[src/rtl/axis_arb_pkg.sv]
// Purpose : shared types and width helpers for the AXI4-stream arbiters.
// Latency : n/a (package only).
// Backpr. : n/a (package only).
package axis_arb_pkg;

  typedef enum logic {
    ARB  = 1'b0,
    LOCK = 1'b1
  } arb_state_t;

  // Width of a source index; a single-port arbiter still carries a 1-bit tag.
  function automatic int src_w(input int n);
    return (n > 1) ? $clog2(n) : 1;
  endfunction

  // Width of a counter that must be able to hold the value n itself.
  function automatic int count_w(input int n);
    return (n > 1) ? $clog2(n + 1) : 1;
  endfunction

endpackage

[src/rtl/rr_priority_picker.sv]
// Purpose : rotating-priority pick: first request at or after ptr+1, wrapping.
// Latency : combinational.
// Backpr. : none; the caller qualifies the pick with its own load/ready.
// Ports   : req    - request vector, one bit per port
//           ptr    - index of the last winner (lowest priority next time)
//           grant  - index of the winning port (0 when no request)
//           any_req- at least one request is present
module rr_priority_picker
  import axis_arb_pkg::*;
#(
  parameter  int NUM_PORTS = 4,
  localparam int SRC_W     = src_w(NUM_PORTS)
) (
  input  logic [NUM_PORTS-1:0] req,
  input  logic [SRC_W-1:0]     ptr,
  output logic [SRC_W-1:0]     grant,
  output logic                 any_req
);

  always_comb begin
    int   idx;
    logic found;
    grant = '0;
    found = 1'b0;
    idx   = 0;
    // Walk the ports in priority order starting just past ptr; the inner loop
    // keeps every req bit select a constant index.
    for (int k = 1; k <= NUM_PORTS; k++) begin
      idx = int'(ptr) + k;
      if (idx >= NUM_PORTS) idx = idx - NUM_PORTS;
      for (int i = 0; i < NUM_PORTS; i++) begin
        if (!found && (i == idx) && req[i]) begin
          found = 1'b1;
          grant = SRC_W'(i);
        end
      end
    end
  end

  assign any_req = |req;

endmodule

[src/rtl/axis_rr_arbiter.sv]
// Purpose : round-robin merge of NUM_PORTS AXI4-stream sources into one sink, beats tagged with source index.
// Latency : one cycle, single registered output stage; one beat per cycle sustained.
// Backpr. : m_valid && !m_ready holds the output and drops every s_ready; arbitration state frozen.
// Ports   : clk, rst (async, active high); s_data/s_valid/s_ready per source;
//           m_data/m_valid/m_ready/m_src toward the sink.
// Config  : define AXIS_ARB_BURST_EN to let a winner keep the grant for up to MAX_BURST beats.
module axis_rr_arbiter
  import axis_arb_pkg::*;
#(
  parameter  int NUM_PORTS = 4,
  parameter  int DATA_SIZE = 8,
  parameter  int MAX_BURST = 4,
  localparam int SRC_W     = src_w(NUM_PORTS)
) (
  input  logic                           clk,
  input  logic                           rst,
  input  logic [NUM_PORTS*DATA_SIZE-1:0] s_data,
  input  logic [NUM_PORTS-1:0]           s_valid,
  output logic [NUM_PORTS-1:0]           s_ready,
  output logic [DATA_SIZE-1:0]           m_data,
  output logic                           m_valid,
  input  logic                           m_ready,
  output logic [SRC_W-1:0]               m_src
);

  logic [SRC_W-1:0]     ptr;
  logic [SRC_W-1:0]     pick;
  logic [SRC_W-1:0]     grant;
  logic                 any_req;
  logic                 load;
  logic                 xfer;
  logic [DATA_SIZE-1:0] gdata;

  rr_priority_picker #(.NUM_PORTS(NUM_PORTS)) u_picker (
    .req     (s_valid),
    .ptr     (ptr),
    .grant   (pick),
    .any_req (any_req)
  );

  assign load = !m_valid || m_ready;
  // Whenever anything is valid the grant points at a valid port, so a load
  // cycle with any request is always a transfer.
  assign xfer = load && any_req && !rst;

`ifdef AXIS_ARB_BURST_EN
  localparam int COUNT_W = count_w(MAX_BURST);

  arb_state_t         state, state_nxt;
  logic [SRC_W-1:0]   owner, owner_nxt;
  logic [COUNT_W-1:0] count, count_nxt;
  logic               owner_vld;

  always_comb begin
    owner_vld = 1'b0;
    for (int i = 0; i < NUM_PORTS; i++) begin
      if (owner == SRC_W'(i)) owner_vld = s_valid[i];
    end
    // An owner that goes idle loses the lock immediately; the picker result
    // is used in the same cycle so no bubble is inserted.
    grant = (state == LOCK && owner_vld) ? owner : pick;
  end

  always_comb begin
    state_nxt = state;
    owner_nxt = owner;
    count_nxt = count;
    if (xfer) begin
      if (state == LOCK && owner_vld) begin
        if (count == COUNT_W'(MAX_BURST - 1)) begin
          state_nxt = ARB;
          count_nxt = '0;
        end else begin
          count_nxt = count + 1'b1;
        end
      end else if (MAX_BURST > 1) begin
        state_nxt = LOCK;
        owner_nxt = grant;
        count_nxt = COUNT_W'(1);
      end else begin
        state_nxt = ARB;
        count_nxt = '0;
      end
    end else if (load) begin
      state_nxt = ARB;
      count_nxt = '0;
    end
  end

  always_ff @(posedge clk or posedge rst) begin
    if (rst) begin
      state <= ARB;
      owner <= '0;
      count <= '0;
    end else begin
      state <= state_nxt;
      owner <= owner_nxt;
      count <= count_nxt;
    end
  end
`else
  assign grant = pick;
`endif

  always_comb begin
    gdata   = '0;
    s_ready = '0;
    for (int i = 0; i < NUM_PORTS; i++) begin
      if (grant == SRC_W'(i)) begin
        gdata      = s_data[i*DATA_SIZE +: DATA_SIZE];
        s_ready[i] = load && any_req && !rst;
      end
    end
  end

  // ptr resets to the last port so port 0 wins the first arbitration.
  always_ff @(posedge clk or posedge rst) begin
    if (rst) begin
      m_valid <= 1'b0;
      m_data  <= '0;
      m_src   <= '0;
      ptr     <= SRC_W'(NUM_PORTS - 1);
    end else if (xfer) begin
      m_valid <= 1'b1;
      m_data  <= gdata;
      m_src   <= grant;
      ptr     <= grant;
    end else if (load) begin
      m_valid <= 1'b0;
    end
  end

endmodule
[config.mk]
export PLATFORM = ihp-sg13g2
export DESIGN_NAME = axis_rr_arbiter
export DESIGN_NICKNAME = d
export VERILOG_FILES = /design/src/rtl/axis_arb_pkg.sv /design/src/rtl/rr_priority_picker.sv /design/src/rtl/axis_rr_arbiter.sv
export SDC_FILE = /design/constraint.sdc
export NUM_CORES = 1
export LEC_CHECK = 0
export BUFFER_PORTS_ARGS = -buffer_cell sg13g2_buf_4
export CORE_MARGIN = 25
export CORE_UTILIZATION = 35
export DETAILED_ROUTE_END_ITERATION = 8
export PLACE_DENSITY_LB_ADDON = 0.2
export SETUP_SLACK_MARGIN = 0.02
export SYNTH_ARGS = -nofsm -noshare
export SYNTH_HDL_FRONTEND = slang
export SYNTH_SLANG_ARGS = --single-unit
export TNS_END_PERCENT = 20
[constraint.sdc]
create_clock -name clk -period 1.08 [get_ports clk]
set_input_delay 0.108 -clock clk [delete_from_list [all_inputs] [get_ports clk]]
set_output_delay 0.108 -clock clk [all_outputs]
set_load 0.1 [all_outputs]
* Yosys cells after proc, flatten, opt, wreduce, memory -nomap -nowiden
Index checks and enable logic that the tools add are counted.
** Operators by class
- Order comparisons :: 4
- Multiply operators :: 0
- Divide/modulo/power cells :: 0
- Multiplexer cells :: 44
- Shift-type cells :: 0
- Bitwise operators :: 0
- Equal/unequal tests :: 15
- Reductions and logical operators :: 58
- Add/sub/neg operators :: 8
** Operator list (number)
- $eq A3 B32 Y1 const A :: 8
- $eq A2 B32 Y1 const A :: 4
- $ge A32 B4 Y1 const B :: 4
- $logic_not A32 Y1 :: 4
- $mux W32 :: 4
- $sub A32 B4 Y32 const B :: 4
- $logic_and A1 B1 Y1 :: 33
- $mux W8 :: 4
- $mux W2 :: 14
- $mux W1 :: 22
- $logic_not A1 Y1 :: 17
- $add A2 B2 Y3 const B :: 2
- $add A2 B3 Y4 const B :: 1
- $eq A2 B2 Y1 const B :: 2
- $reduce_or A4 Y1 :: 1
- $add A2 B1 Y3 const B :: 1
- $eq A2 B1 Y1 const B :: 1
- $logic_not A2 Y1 :: 1
- $reduce_bool A2 Y1 :: 1
- $logic_or A1 B1 Y1 :: 1
** Word-level totals
- Memories :: 0
- Memory bits (writable) :: 0
- Latch bits :: 0
- Register bits :: 13
- Bits in read-only memories :: 0

* Depth between registers and ports, before layout
Gate-level depths: netlist (run 1).
- Depth after elaboration :: 71
- Mapped depth :: 8

* Hierarchy
A second synthesis (run 1) with hierarchy kept.
** Unflattened totals
- Cell total of the unflattened synthesis :: 65
- Area total of the unflattened synthesis :: 1535.0 µm²
** By module, submodules not included
- axis_rr_arbiter :: seq. area each 636.9 µm², area an instance 1384.4 µm², cells an instance 50, instances 1
- rr_priority_picker :: seq. area each 0.0 µm², area an instance 150.6 µm², cells an instance 15, instances 1

* Worst setup path after synthesis (run 1)
Ideal clock, no wire load.
- Kind :: reg2out
- From :: register m_valid
- To :: output s_ready[0]
- Arrival time :: 1656 ps
- Path slack :: -684 ps
- Data required time :: 972 ps
- Stages on the path, launching flop included :: 5
- Path through :: dfrbpq_1 nor2b_1 nor3_1 nand2_1 nor3_1
** On the way
- Word-level cells in the longest chain between the ends :: 5
** RTL lines
- start, declared :: RTL line axis_rr_arbiter.sv:21 : output logic m_valid,
- start signal, assigned :: RTL line axis_rr_arbiter.sv:119 : m_valid <= 1'b0;
- start signal, assigned :: RTL line axis_rr_arbiter.sv:124 : m_valid <= 1'b1;
- start signal, assigned :: RTL line axis_rr_arbiter.sv:129 : m_valid <= 1'b0;
- $logic_not A1 Y1 :: RTL line axis_rr_arbiter.sv:41 : assign load = !m_valid || m_ready;
- $logic_or A1 B1 Y1 :: RTL line axis_rr_arbiter.sv:41
- $logic_and A1 B1 Y1 (2 in a row) :: RTL line axis_rr_arbiter.sv:111 : s_ready[i] = load && any_req && !rst;
- $mux W1 :: RTL line axis_rr_arbiter.sv:109 : if (grant == SRC_W'(i)) begin
- end, declared :: RTL line axis_rr_arbiter.sv:19 : output logic [NUM_PORTS-1:0] s_ready,
No other way between the ends.

* Worst setup path in the final report (run 1)
- From :: register ptr[0]
- To :: output s_ready[0]
** On the way
- Word-level cells in the longest chain between the ends :: 68
** RTL lines
- start, declared :: RTL line axis_rr_arbiter.sv:26 : logic [SRC_W-1:0] ptr;
- start signal, assigned :: RTL line axis_rr_arbiter.sv:122 : ptr <= SRC_W'(NUM_PORTS - 1);
- start signal, assigned :: RTL line axis_rr_arbiter.sv:127 : ptr <= grant;
- $add A2 B1 Y3 :: RTL line rr_priority_picker.sv:29 : idx = int'(ptr) + k;
- $sub A32 B4 Y32 or $ge A32 B4 Y1 (tied branches) :: RTL line rr_priority_picker.sv:30 : if (idx >= NUM_PORTS) idx = idx - NUM_PORTS;
- $mux W32 :: RTL line rr_priority_picker.sv:30
- $logic_not A32 Y1 :: RTL line rr_priority_picker.sv:32 : if (!found && (i == idx) && req[i]) begin
- $logic_and A1 B1 Y1 :: RTL line rr_priority_picker.sv:32
- $mux W1 :: RTL line rr_priority_picker.sv:32
- $logic_not A1 Y1 :: RTL line rr_priority_picker.sv:32
- $logic_and A1 B1 Y1 (2 in a row) :: RTL line rr_priority_picker.sv:32
- [... 49 more ...]
- $logic_not A1 Y1 :: RTL line rr_priority_picker.sv:32
- $logic_and A1 B1 Y1 (2 in a row) :: RTL line rr_priority_picker.sv:32
- $mux W1 :: RTL line rr_priority_picker.sv:32
- $logic_not A1 Y1 :: RTL line rr_priority_picker.sv:32
- $logic_and A1 B1 Y1 (2 in a row) :: RTL line rr_priority_picker.sv:32
- $mux W2 (*) :: RTL line rr_priority_picker.sv:32
- $logic_not A2 Y1 (*) :: RTL line axis_rr_arbiter.sv:109
- $mux W1 (*) :: RTL line axis_rr_arbiter.sv:109
Mark *: on every way between the ends. The rest lies on a longest branch, timed or not.

==> results of run 1 <==
-- cell families (layout without fill, tap and decap cells) --
kind of cell           after synthesis  in the layout  share of synthesized area
AO/OA/AOI/OAI                       43             43                      0.289
AND/OR/NAND/NOR                     29             29                      0.155
buffers and inverters               23             96                      0.158
flip-flops                          13             13                      0.378
XOR/XNOR                             1              1                    0.00861
multiplexers                         1              1                     0.0118
-- through the flow --
stage                     instances  power, mW  hold slack, ns  setup TNS, ns
after global placement          167       1.87           0.284        -0.0150
final                           183       2.14           0.131         -0.829
after detailed placement        167       1.88           0.288        -0.0878
after floorplan                 110       1.59           0.238         -0.188
after global routing            183       2.24           0.118          -1.98
after CTS                       180       2.13           0.113         -0.435
-- area by class of cell --
cell class / count / share of cell area
clock buffers: 3 / 0.0103
clock inverters: 1 / 0.00205
inverters: 16 / 0.0356
multi-input cells: 74 / 0.312
flip-flops and latches: 13 / 0.242
repair buffers: 76 / 0.397
-- layer usage --
metal | vias up | part of all wire | GRT usage | routed length (microns)
Metal5 | - | 0 | 0 | 0
Metal3 | 46 | 0.42 | 0.0815 | 2270
Metal1 | 558 | - | - | -
Metal4 | 0 | 0.035 | 0 | 189
Metal2 | 495 | 0.54 | 0.132 | 2880
-- placed cells by master, fill, tap and decap left out, types with 3 or more instances in the layout --
master	count
nand2_2	3
buf_2	8
a221oi_1	10
buf_8	6
dfrbpq_1	10
buf_1	15
a22oi_1	20
buf_4	49
a21oi_1	3
nor3_2	3
o21ai_1	7
nor2_2	4
dfrbpq_2	3
inv_1	15
nor2_1	4
and2_1	4
-- path summary, 6_finish.rpt --
| check | startpoint | end | slack (ns) | depth (start not counted) |
|---|---|---|---|---|
| worst min register to register | m_src[0] | m_src[0] | 0.30 | 2 |
| worst max-delay path | ptr[0] | s_ready[0] | -0.14 | 7 |
| worst min-delay path | s_data[8] | m_data[0] | 0.13 | 3 |
| min in group asynchronous | rst | m_valid | 0.31 | 2 |
| max in group asynchronous | rst | m_data[6] | 0.57 | 3 |
| worst max register to register | ptr[1] | m_data[6] | -0.07 | 7 |
-- repair_timing --
item / in CTS / in global routing
setup endpoints to repair: 12 / 14
pin swaps: 17 / 11
cloned: 0 / 0
resized for setup: 15 / 2
setup buffers: 9 / 3
-- report_power, final --
| group | switching (mW) | total [mW] | internal, mW |
|---|---|---|---|
| Sequential | 0.0580 | 0.857 | 0.799 |
| Clock | 0.0994 | 0.158 | 0.0587 |
| Combinational | 0.711 | 1.12 | 0.412 |
-- cells in the mapped netlist --
master	n
a22oi_1	20
inv_1	16
dfrbpq_1	13
a221oi_1	10
nor2_1	7
o21ai_1	7
and2_1	5
a21oi_1	4
nand2_1	4
buf_8	3
nor2b_1	3
a21o_1	2
buf_16	2
buf_2	2
nand2b_1	2
nor3_1	2
and3_1	1
mux2_2	1
nand2_2	1
nor2_2	1
nor3_2	1
or2_1	1
or3_1	1
xnor2_1	1
-- sequential cells by signal, summed over array words and instances, names as in the netlist --
register  cells
m_data        8
m_src         2
ptr           2
m_valid       1
-- worst register-to-register path: cells and delay by family, from the launching register on --
kind	cells	stage delay, ns
DFF	1	0.24
and+or+nand+nor	2	0.28
buffers and inverters	2	0.20
AOI/OAI and AO/OA	3	0.30
==> flow_metrics.py, run 1 <==
metrics = {
    "clock_network": {
        "cts-root-buf": "buf_2",
        "hold_buffers": 0,
        "numCtsBuffers": 3,
        "clk_path_buf_depth": 2,
        "clk_latency_ns": 0.18,
        "cts_tree": "done",
        "clk_pin_slew_worst_paths_ns": 0.08,
        "h-tree-depth": 1,
        "numClockSinks": 13,
    },
    "timing": {
        "min_period_over_period": 1.13,
        "rsz0062_at_grt": "true",
        "worst_slew_pin_slew_ns": 0.216,
        "setup_viol_count_final": 13,
        "fin_ws_ns": -0.144,
        "fin_skew_ns": 0.00417,
        "fmax_ghz": 0.817,
        "hold_viol_final": 0,
        "final.min_clock_period_ns": 1.22,
        "timing_max_transition_violations_final": 0,
        "maxSlewHeadroom": 0.914,
        "drv_fanout": 0,
    },
    "finish": {
        "final-seq-area_sq_um": 642,
        "fillers": 240,
        "design_area_sq_mm": 0.00265,
        "synthToLayoutAreaGrowth_pct": 57.0,
        "multi_input_area_sq_um": 827,
        "post-route-util": 0.601,
        "diodes": 0,
        "nNetsFinal": 223,
        "drive_above_1_share": 0.459,
    },
    "detailed_routing": {
        "first_pass_iters": 4,
        "drt-initial-drc-count": 68,
        "drc_errors": 0,
        "wire_per_inst_microns": 29.2,
        "wl_mm": 5.34,
        "num_vias": 1099,
        "vias_per_cell": 6.01,
        "ant_nets": 0,
    },
    "synthesis": {
        "synth_area_per_cell_sq_um": 15.3,
        "syn-cell-area_sq_mm": 0.00169,
        "yosys-top-cells-area": "dfrbpq_1 38%, a22oi_1 13%, a221oi_1 8.6%, buf_16 5.4%, inv_1 5.2%",
        "synth.top_cell.area_share": 0.378,
        "ys_seq_elements": 13,
        "ys_types": 24,
        "synth_top_cell_by_area": "dfrbpq_1",
        "ys_seq_area_frac": 0.378,
        "ys.warnings.count": 1,
        "synth_cells": 110,
        "syn-num-nets": 149,
    },
    "place": {
        "gp_congestion": 0.523,
        "dp_hpwl_mm": 4.28,
        "dpl-instance-area_sq_mm": 0.00242,
        "io_buffer_count": 53,
        "place_ws_ns": -0.0276,
    },
    "critical_path": {
        "crit_type": "flop to output pin",
        "slowest_stage": "dfrbpq_2",
        "path_buf_inv": 2,
        "crit_fanout": 5,
        "arrival_ns": 1.12,
        "critPathRequiredTime_ns": 0.97,
        "max_stage_delay_ns": 0.24,
        "cp-start-kind": "flop",
        "crit_chain": "and2_1 > a21oi_2 > o21ai_1 > buf_2 > nand2_2 > nor3_2 > buf_8",
        "end_kind": "output pin",
        "critPathTopFamily": "simple AND/OR/NAND/NOR gates",
    },
    "die": {
        "core_area_sq_mm": 0.00441,
        "die_x_microns": 119,
        "io_pins": 54,
        "dieArea_sq_mm": 0.0143,
        "tap_cells": 0,
        "die_height_microns": 119,
        "rows": 17,
        "initial_utilization": 0.383,
    },
    "global_routing": {
        "grt_max_degree": 9,
        "grt_util_all_layers": 0.0518,
        "antenna_found_initial": 0,
        "grt_pass1_vias": 1157,
        "grt_overflow": 0,
        "grt_pass1_wl_mm": 7.93,
    },
    "worst_hold_path": {
        "hp-class": "input pin to flop",
    },
    "run": {
        "cap_violations": 0,
    },
    "power": {
        "p_per_area_mw_per_mm2": 808,
        "p_leak_nw": 133,
        "peakVddDrop_mv": 8.90,
    },
    "status": {
        "failed_checks": "negative setup slack",
        "outcome": "complete, but fails checks",
    },
}
(Power assumes the default switching activity.)
==> run 2, diff against run 1 <==
CORE_AREA = 25 25 88 91   (was default)
CORE_MARGIN = default   (was 25)
CORE_UTILIZATION = default   (was 35)
DIE_AREA = 0 0 113 116   (was default)
==> flow_metrics.py, run 2 (synthesized netlist as in run 1, its figures left out) <==
metrics = {
    "clock_network": {
        "cts_tree": "done",
        "h-tree-depth": 1,
        "hold_buffers": 0,
        "numCtsBuffers": 3,
        "clk_pin_slew_worst_paths_ns": 0.07,
        "clk_path_buf_depth": 2,
        "clk_latency_ns": 0.17,
        "cts-root-buf": "buf_2",
        "numClockSinks": 13,
    },
    "timing": {
        "drv_fanout": 0,
        "maxSlewHeadroom": 0.921,
        "setup_tns_ns": -0.608,
        "rsz0062_at_grt": "true",
        "timing_max_transition_violations_final": 0,
        "setup_viol_count_final": 13,
        "fin_ws_ns": -0.110,
        "whs_ns": 0.133,
        "fmax_ghz": 0.840,
        "min_period_over_period": 1.10,
        "fin_skew_ns": 0.000789,
        "final.min_clock_period_ns": 1.19,
        "worst_slew_pin_slew_ns": 0.199,
        "hold_viol_final": 0,
    },
    "global_routing": {
        "grt_pass1_vias": 1117,
        "antenna_found_initial": 0,
        "grt_pass1_wl_mm": 7.68,
        "grt_util_all_layers": 0.0543,
        "grt_max_degree": 9,
        "grt_overflow": 0,
    },
    "die": {
        "initial_utilization": 0.421,
        "die_x_microns": 113,
        "core_area_sq_mm": 0.00401,
        "tap_cells": 0,
        "rows": 17,
        "dieArea_sq_mm": 0.0131,
        "io_pins": 54,
        "die_height_microns": 116,
    },
    "place": {
        "gp_congestion": 0.539,
        "place_ws_ns": -0.0330,
        "dp_hpwl_mm": 4.20,
        "io_buffer_count": 53,
        "dpl-instance-area_sq_mm": 0.00244,
    },
    "critical_path": {
        "max_stage_delay_ns": 0.24,
        "crit_type": "flop to output pin",
        "path_buf_inv": 2,
        "arrival_ns": 1.08,
        "end_kind": "output pin",
        "crit_fanout": 5,
        "crit_chain": "buf_8 > and2_1 > o21ai_1 > o21ai_1 > nor3_2 > buf_8",
        "slowest_stage": "dfrbpq_2",
        "critPathTopFamily": "buffers and inverters",
        "critPathRequiredTime_ns": 0.97,
        "cp-start-kind": "flop",
    },
    "detailed_routing": {
        "drc_errors": 0,
        "wl_metal3_mm": 1.98,
        "first_pass_iters": 4,
        "ant_nets": 0,
        "wirelength_metal2_mm": 2.81,
        "drt-initial-drc-count": 79,
        "wire_per_inst_microns": 27.5,
        "vias_per_cell": 5.90,
        "wl_mm": 5.04,
        "wl_metal4_microns": 249,
        "num_vias": 1080,
    },
    "run": {
        "cap_violations": 0,
    },
    "finish": {
        "design_area_sq_mm": 0.00262,
        "synthToLayoutAreaGrowth_pct": 55.5,
        "multi_input_area_sq_um": 827,
        "drive_above_1_share": 0.459,
        "fillers": 200,
        "mostFrequentLayoutCells": "51 x buf_4, 20 x a22oi_1, 16 x inv_1",
        "largest_reg_flops": 8,
        "reg_top3": "m_data: 8 flops, m_src: 2 flops, ptr: 2 flops",
        "diodes": 0,
        "largest_register": "m_data",
        "nNetsFinal": 223,
        "layout_commonest_cell": "buf_4",
        "final-seq-area_sq_um": 642,
    },
    "power": {
        "p_per_area_mw_per_mm2": 807,
        "peakVddDrop_mv": 5.63,
        "p_leak_nw": 112,
        "totalPowerFinal_mw": 2.12,
    },
    "status": {
        "outcome": "complete, but fails checks",
        "failed_checks": "negative setup slack",
    },
    "worst_hold_path": {
        "hp-class": "input pin to flop",
    },
}
run 2: layer usage:
metal,part of all wire,track usage,up-vias
Metal1,-,-,557
Metal2,0.56,0.149,477
Metal3,0.39,0.0759,46
Metal4,0.049,0,0
Metal5,0,0,-
run 2: tightest hold or removal path: stages:
cell and delay, ns:
buf_4 0.06, a22oi_1 0.06, a22oi_1 0.06
run 2: metrics by stage:
stage	instances	utilization
6_report	183	0.654
5_1_grt	183	0.654
3_3_place_gp	170	0.608
4_1_cts	181	0.650
3_5_place_dp	170	0.608
2_1_floorplan	110	-
run 2: power by group:
group | total [mW] | internal, mW | switching [mW]
clock network | 0.154 | 0.0586 | 0.0951
registers | 0.858 | 0.800 | 0.0576
logic | 1.11 | 0.403 | 0.702
run 2: layout make-up:
class / count / area share
timing repair buffer: 76 / 0.392
clock inverter: 1 / 0.00207
clock buffer: 3 / 0.0104
multi-input combinational: 74 / 0.315
inverter: 16 / 0.0353
sequential: 13 / 0.245
run 2: worst paths after layout:
kind | cells after the start | endpoint | start | slack [ns]
max in group asynchronous | 3 | m_data[1] | rst | 0.62
worst max register to register | 7 | m_data[5] | ptr[1] | -0.06
worst min-delay path | 3 | m_data[1] | s_data[9] | 0.13
min in group asynchronous | 2 | ptr[0] | rst | 0.29
worst max-delay path | 6 | s_ready[0] | ptr[0] | -0.11
worst min register to register | 2 | m_src[0] | m_src[0] | 0.30
run 2: timing repair:
action / CTS / global route
endpoints found under the setup margin: 12 / 14
setup buffers: 7 / 2
gates resized for setup: 17 / 1
cloned: 0 / 0
pin swaps: 12 / 7
==> run 3, diff against run 2 <==
CAP_MARGIN = 20   (was default)
CTS_BUF_LIST = sg13g2_buf_8 sg13g2_buf_16   (was default)
==> flow_metrics.py, run 3 (synthesized netlist as in run 1, its figures left out) <==
metrics = {
    "status": {
        "outcome": "complete, but fails checks",
        "failed_checks": "negative setup slack",
    },
    "critical_path": {
        "arrival_ns": 1.04,
        "r2r.worst_path.cells": 7,
        "timing.rr.end": "m_data[5]",
        "crit_fanout": 5,
        "critPathTopFamily": "buffers and inverters",
        "critPathRequiredTime_ns": 0.97,
        "slowest_stage": "dfrbpq_2",
        "r2r_slack_ns": -0.04,
        "cp_common_cell": "buf_8",
        "max_stage_delay_ns": 0.22,
        "crit_type": "flop to output pin",
        "path_buf_inv": 3,
        "crit_chain": "buf_8 > nand2_2 > a221oi_1 > buf_1 > and2_1 > buf_8",
        "end_kind": "output pin",
        "cp-start-kind": "flop",
        "regToRegStartpoint": "ptr[1]",
    },
    "detailed_routing": {
        "drc_errors": 0,
        "wire_per_inst_microns": 27.6,
        "wirelength_metal2_mm": 2.79,
        "wl_metal4_microns": 258,
        "ant_nets": 0,
        "wl_mm": 5.07,
        "drt-initial-drc-count": 56,
        "wl_metal3_mm": 2.02,
        "top_layer": "Metal4",
        "first_pass_iters": 4,
        "num_vias": 1104,
        "vias_per_cell": 6.00,
    },
    "place": {
        "dp_hpwl_mm": 4.20,
        "io_buffer_count": 53,
        "dp_cells": 170,
        "gp_congestion": 0.539,
        "dpl-instance-area_sq_mm": 0.00244,
        "place_ws_ns": -0.0330,
    },
    "finish": {
        "reg_top3": "m_data: 8 flops, m_src: 2 flops, ptr: 2 flops",
        "post-route-util": 0.680,
        "layout_commonest_cell": "buf_4",
        "largest_register": "m_data",
        "design_area_sq_mm": 0.00273,
        "drive_above_1_share": 0.478,
        "fillers": 191,
        "diodes": 0,
        "mostFrequentLayoutCells": "51 x buf_4, 20 x a22oi_1, 16 x inv_1",
        "largest_reg_flops": 8,
        "final_cells": 184,
        "synthToLayoutAreaGrowth_pct": 61.5,
        "nNetsFinal": 224,
    },
    "timing": {
        "final.min_clock_period_ns": 1.15,
        "fmax_ghz": 0.869,
        "whs_ns": 0.191,
        "fin_ws_ns": -0.0704,
        "fin_skew_ns": 0.000333,
        "timing_max_transition_violations_final": 0,
        "setup_viol_count_final": 11,
        "drv_fanout": 0,
        "rsz0062_at_grt": "true",
        "worst_slew_pin_slew_ns": 0.197,
        "min_period_over_period": 1.07,
        "hold_viol_final": 0,
        "setup_tns_ns": -0.330,
        "maxSlewHeadroom": 0.922,
    },
    "worst_hold_path": {
        "hold_path_end": "m_data[3]",
        "hp-class": "input pin to flop",
        "hp-start": "s_data[11]",
        "hold_depth": 3,
    },
    "global_routing": {
        "grt_max_degree": 9,
        "grt_pass1_vias": 1112,
        "grt_overflow": 0,
        "antenna_found_initial": 0,
        "grt_pass1_wl_mm": 7.62,
        "grt_util_all_layers": 0.0537,
    },
    "die": {
        "core_area_sq_mm": 0.00401,
        "die_x_microns": 113,
        "rows": 17,
        "tap_cells": 0,
        "initial_utilization": 0.421,
        "dieArea_sq_mm": 0.0131,
        "die_height_microns": 116,
        "io_pins": 54,
    },
    "power": {
        "totalPowerFinal_mw": 2.34,
        "peakVddDrop_mv": 9.10,
        "p_per_area_mw_per_mm2": 858,
        "p_leak_nw": 109,
    },
    "clock_network": {
        "clk_latency_ns": 0.13,
        "numClockSinks": 13,
        "cts_tree": "done",
        "h-tree-depth": 1,
        "clk_pin_slew_worst_paths_ns": 0.03,
        "clk_path_buf_depth": 2,
        "hold_buffers": 0,
        "cts-root-buf": "buf_8",
        "numCtsBuffers": 3,
    },
    "run": {
        "cap_violations": 0,
    },
}
run 3: cell types whose count changed in the layout (fill, tap and decap cells not counted), moves of 2 or more:
| cell | previous run | this run |
|---|---|---|
| buf_8 | 6 | 12 |
| buf_2 | 8 | 5 |
| buf_1 | 14 | 12 |
| nor2b_1 | 2 | 0 |
| nor2b_2 | 1 | 3 |
run 3: per-layer routing:
layer   GRT usage  vias up
Metal2      0.145      484
Metal3     0.0767       59
Metal4          0        0
Metal1          -      561
Metal5          0        -
run 3: worst reg2reg max path, stage by stage (launching register included):
cell and delay [ns]:
dfrbpq_2 0.22, buf_8 0.09, nand2_2 0.04, a221oi_1 0.20, buf_2 0.15, buf_4 0.11
a221oi_1 0.08, a22oi_1 0.09
run 3: worst max-delay path by stage:
stage,start,to,slack [ns],depth (start not counted)
after CTS,ptr[1],m_data[7],-0.02,8
after detailed placement,ptr[1],m_data[5],-0.03,5
after global routing,ptr[1],s_ready[2],-0.16,6
final,ptr[1],s_ready[2],-0.07,6
after floorplan,m_valid,s_ready[0],-0.13,4
after global placement,ptr[1],m_data[5],-0.04,5
run 3: layout make-up:
| type | count | area, sq um | area share |
|---|---|---|---|
| inverters | 16 | 92.5 | 0.0340 |
| clock inverters | 1 | 5.44 | 0.00200 |
| repair buffers | 77 | 1090 | 0.398 |
| multi-input cells | 74 | 829 | 0.304 |
| flip-flops and latches | 13 | 642 | 0.236 |
| clock buffers | 3 | 70.8 | 0.0260 |
run 3: report_power, final:
part           internal [mW]  switching [mW]
sequential             0.807          0.0609
clock                  0.207           0.105
combinational          0.446           0.712
run 3: timing repair:
item,CTS,global route
setup buffers,7,4
setup endpoints to repair,12,14
pin swaps,10,9
resized for setup,14,10
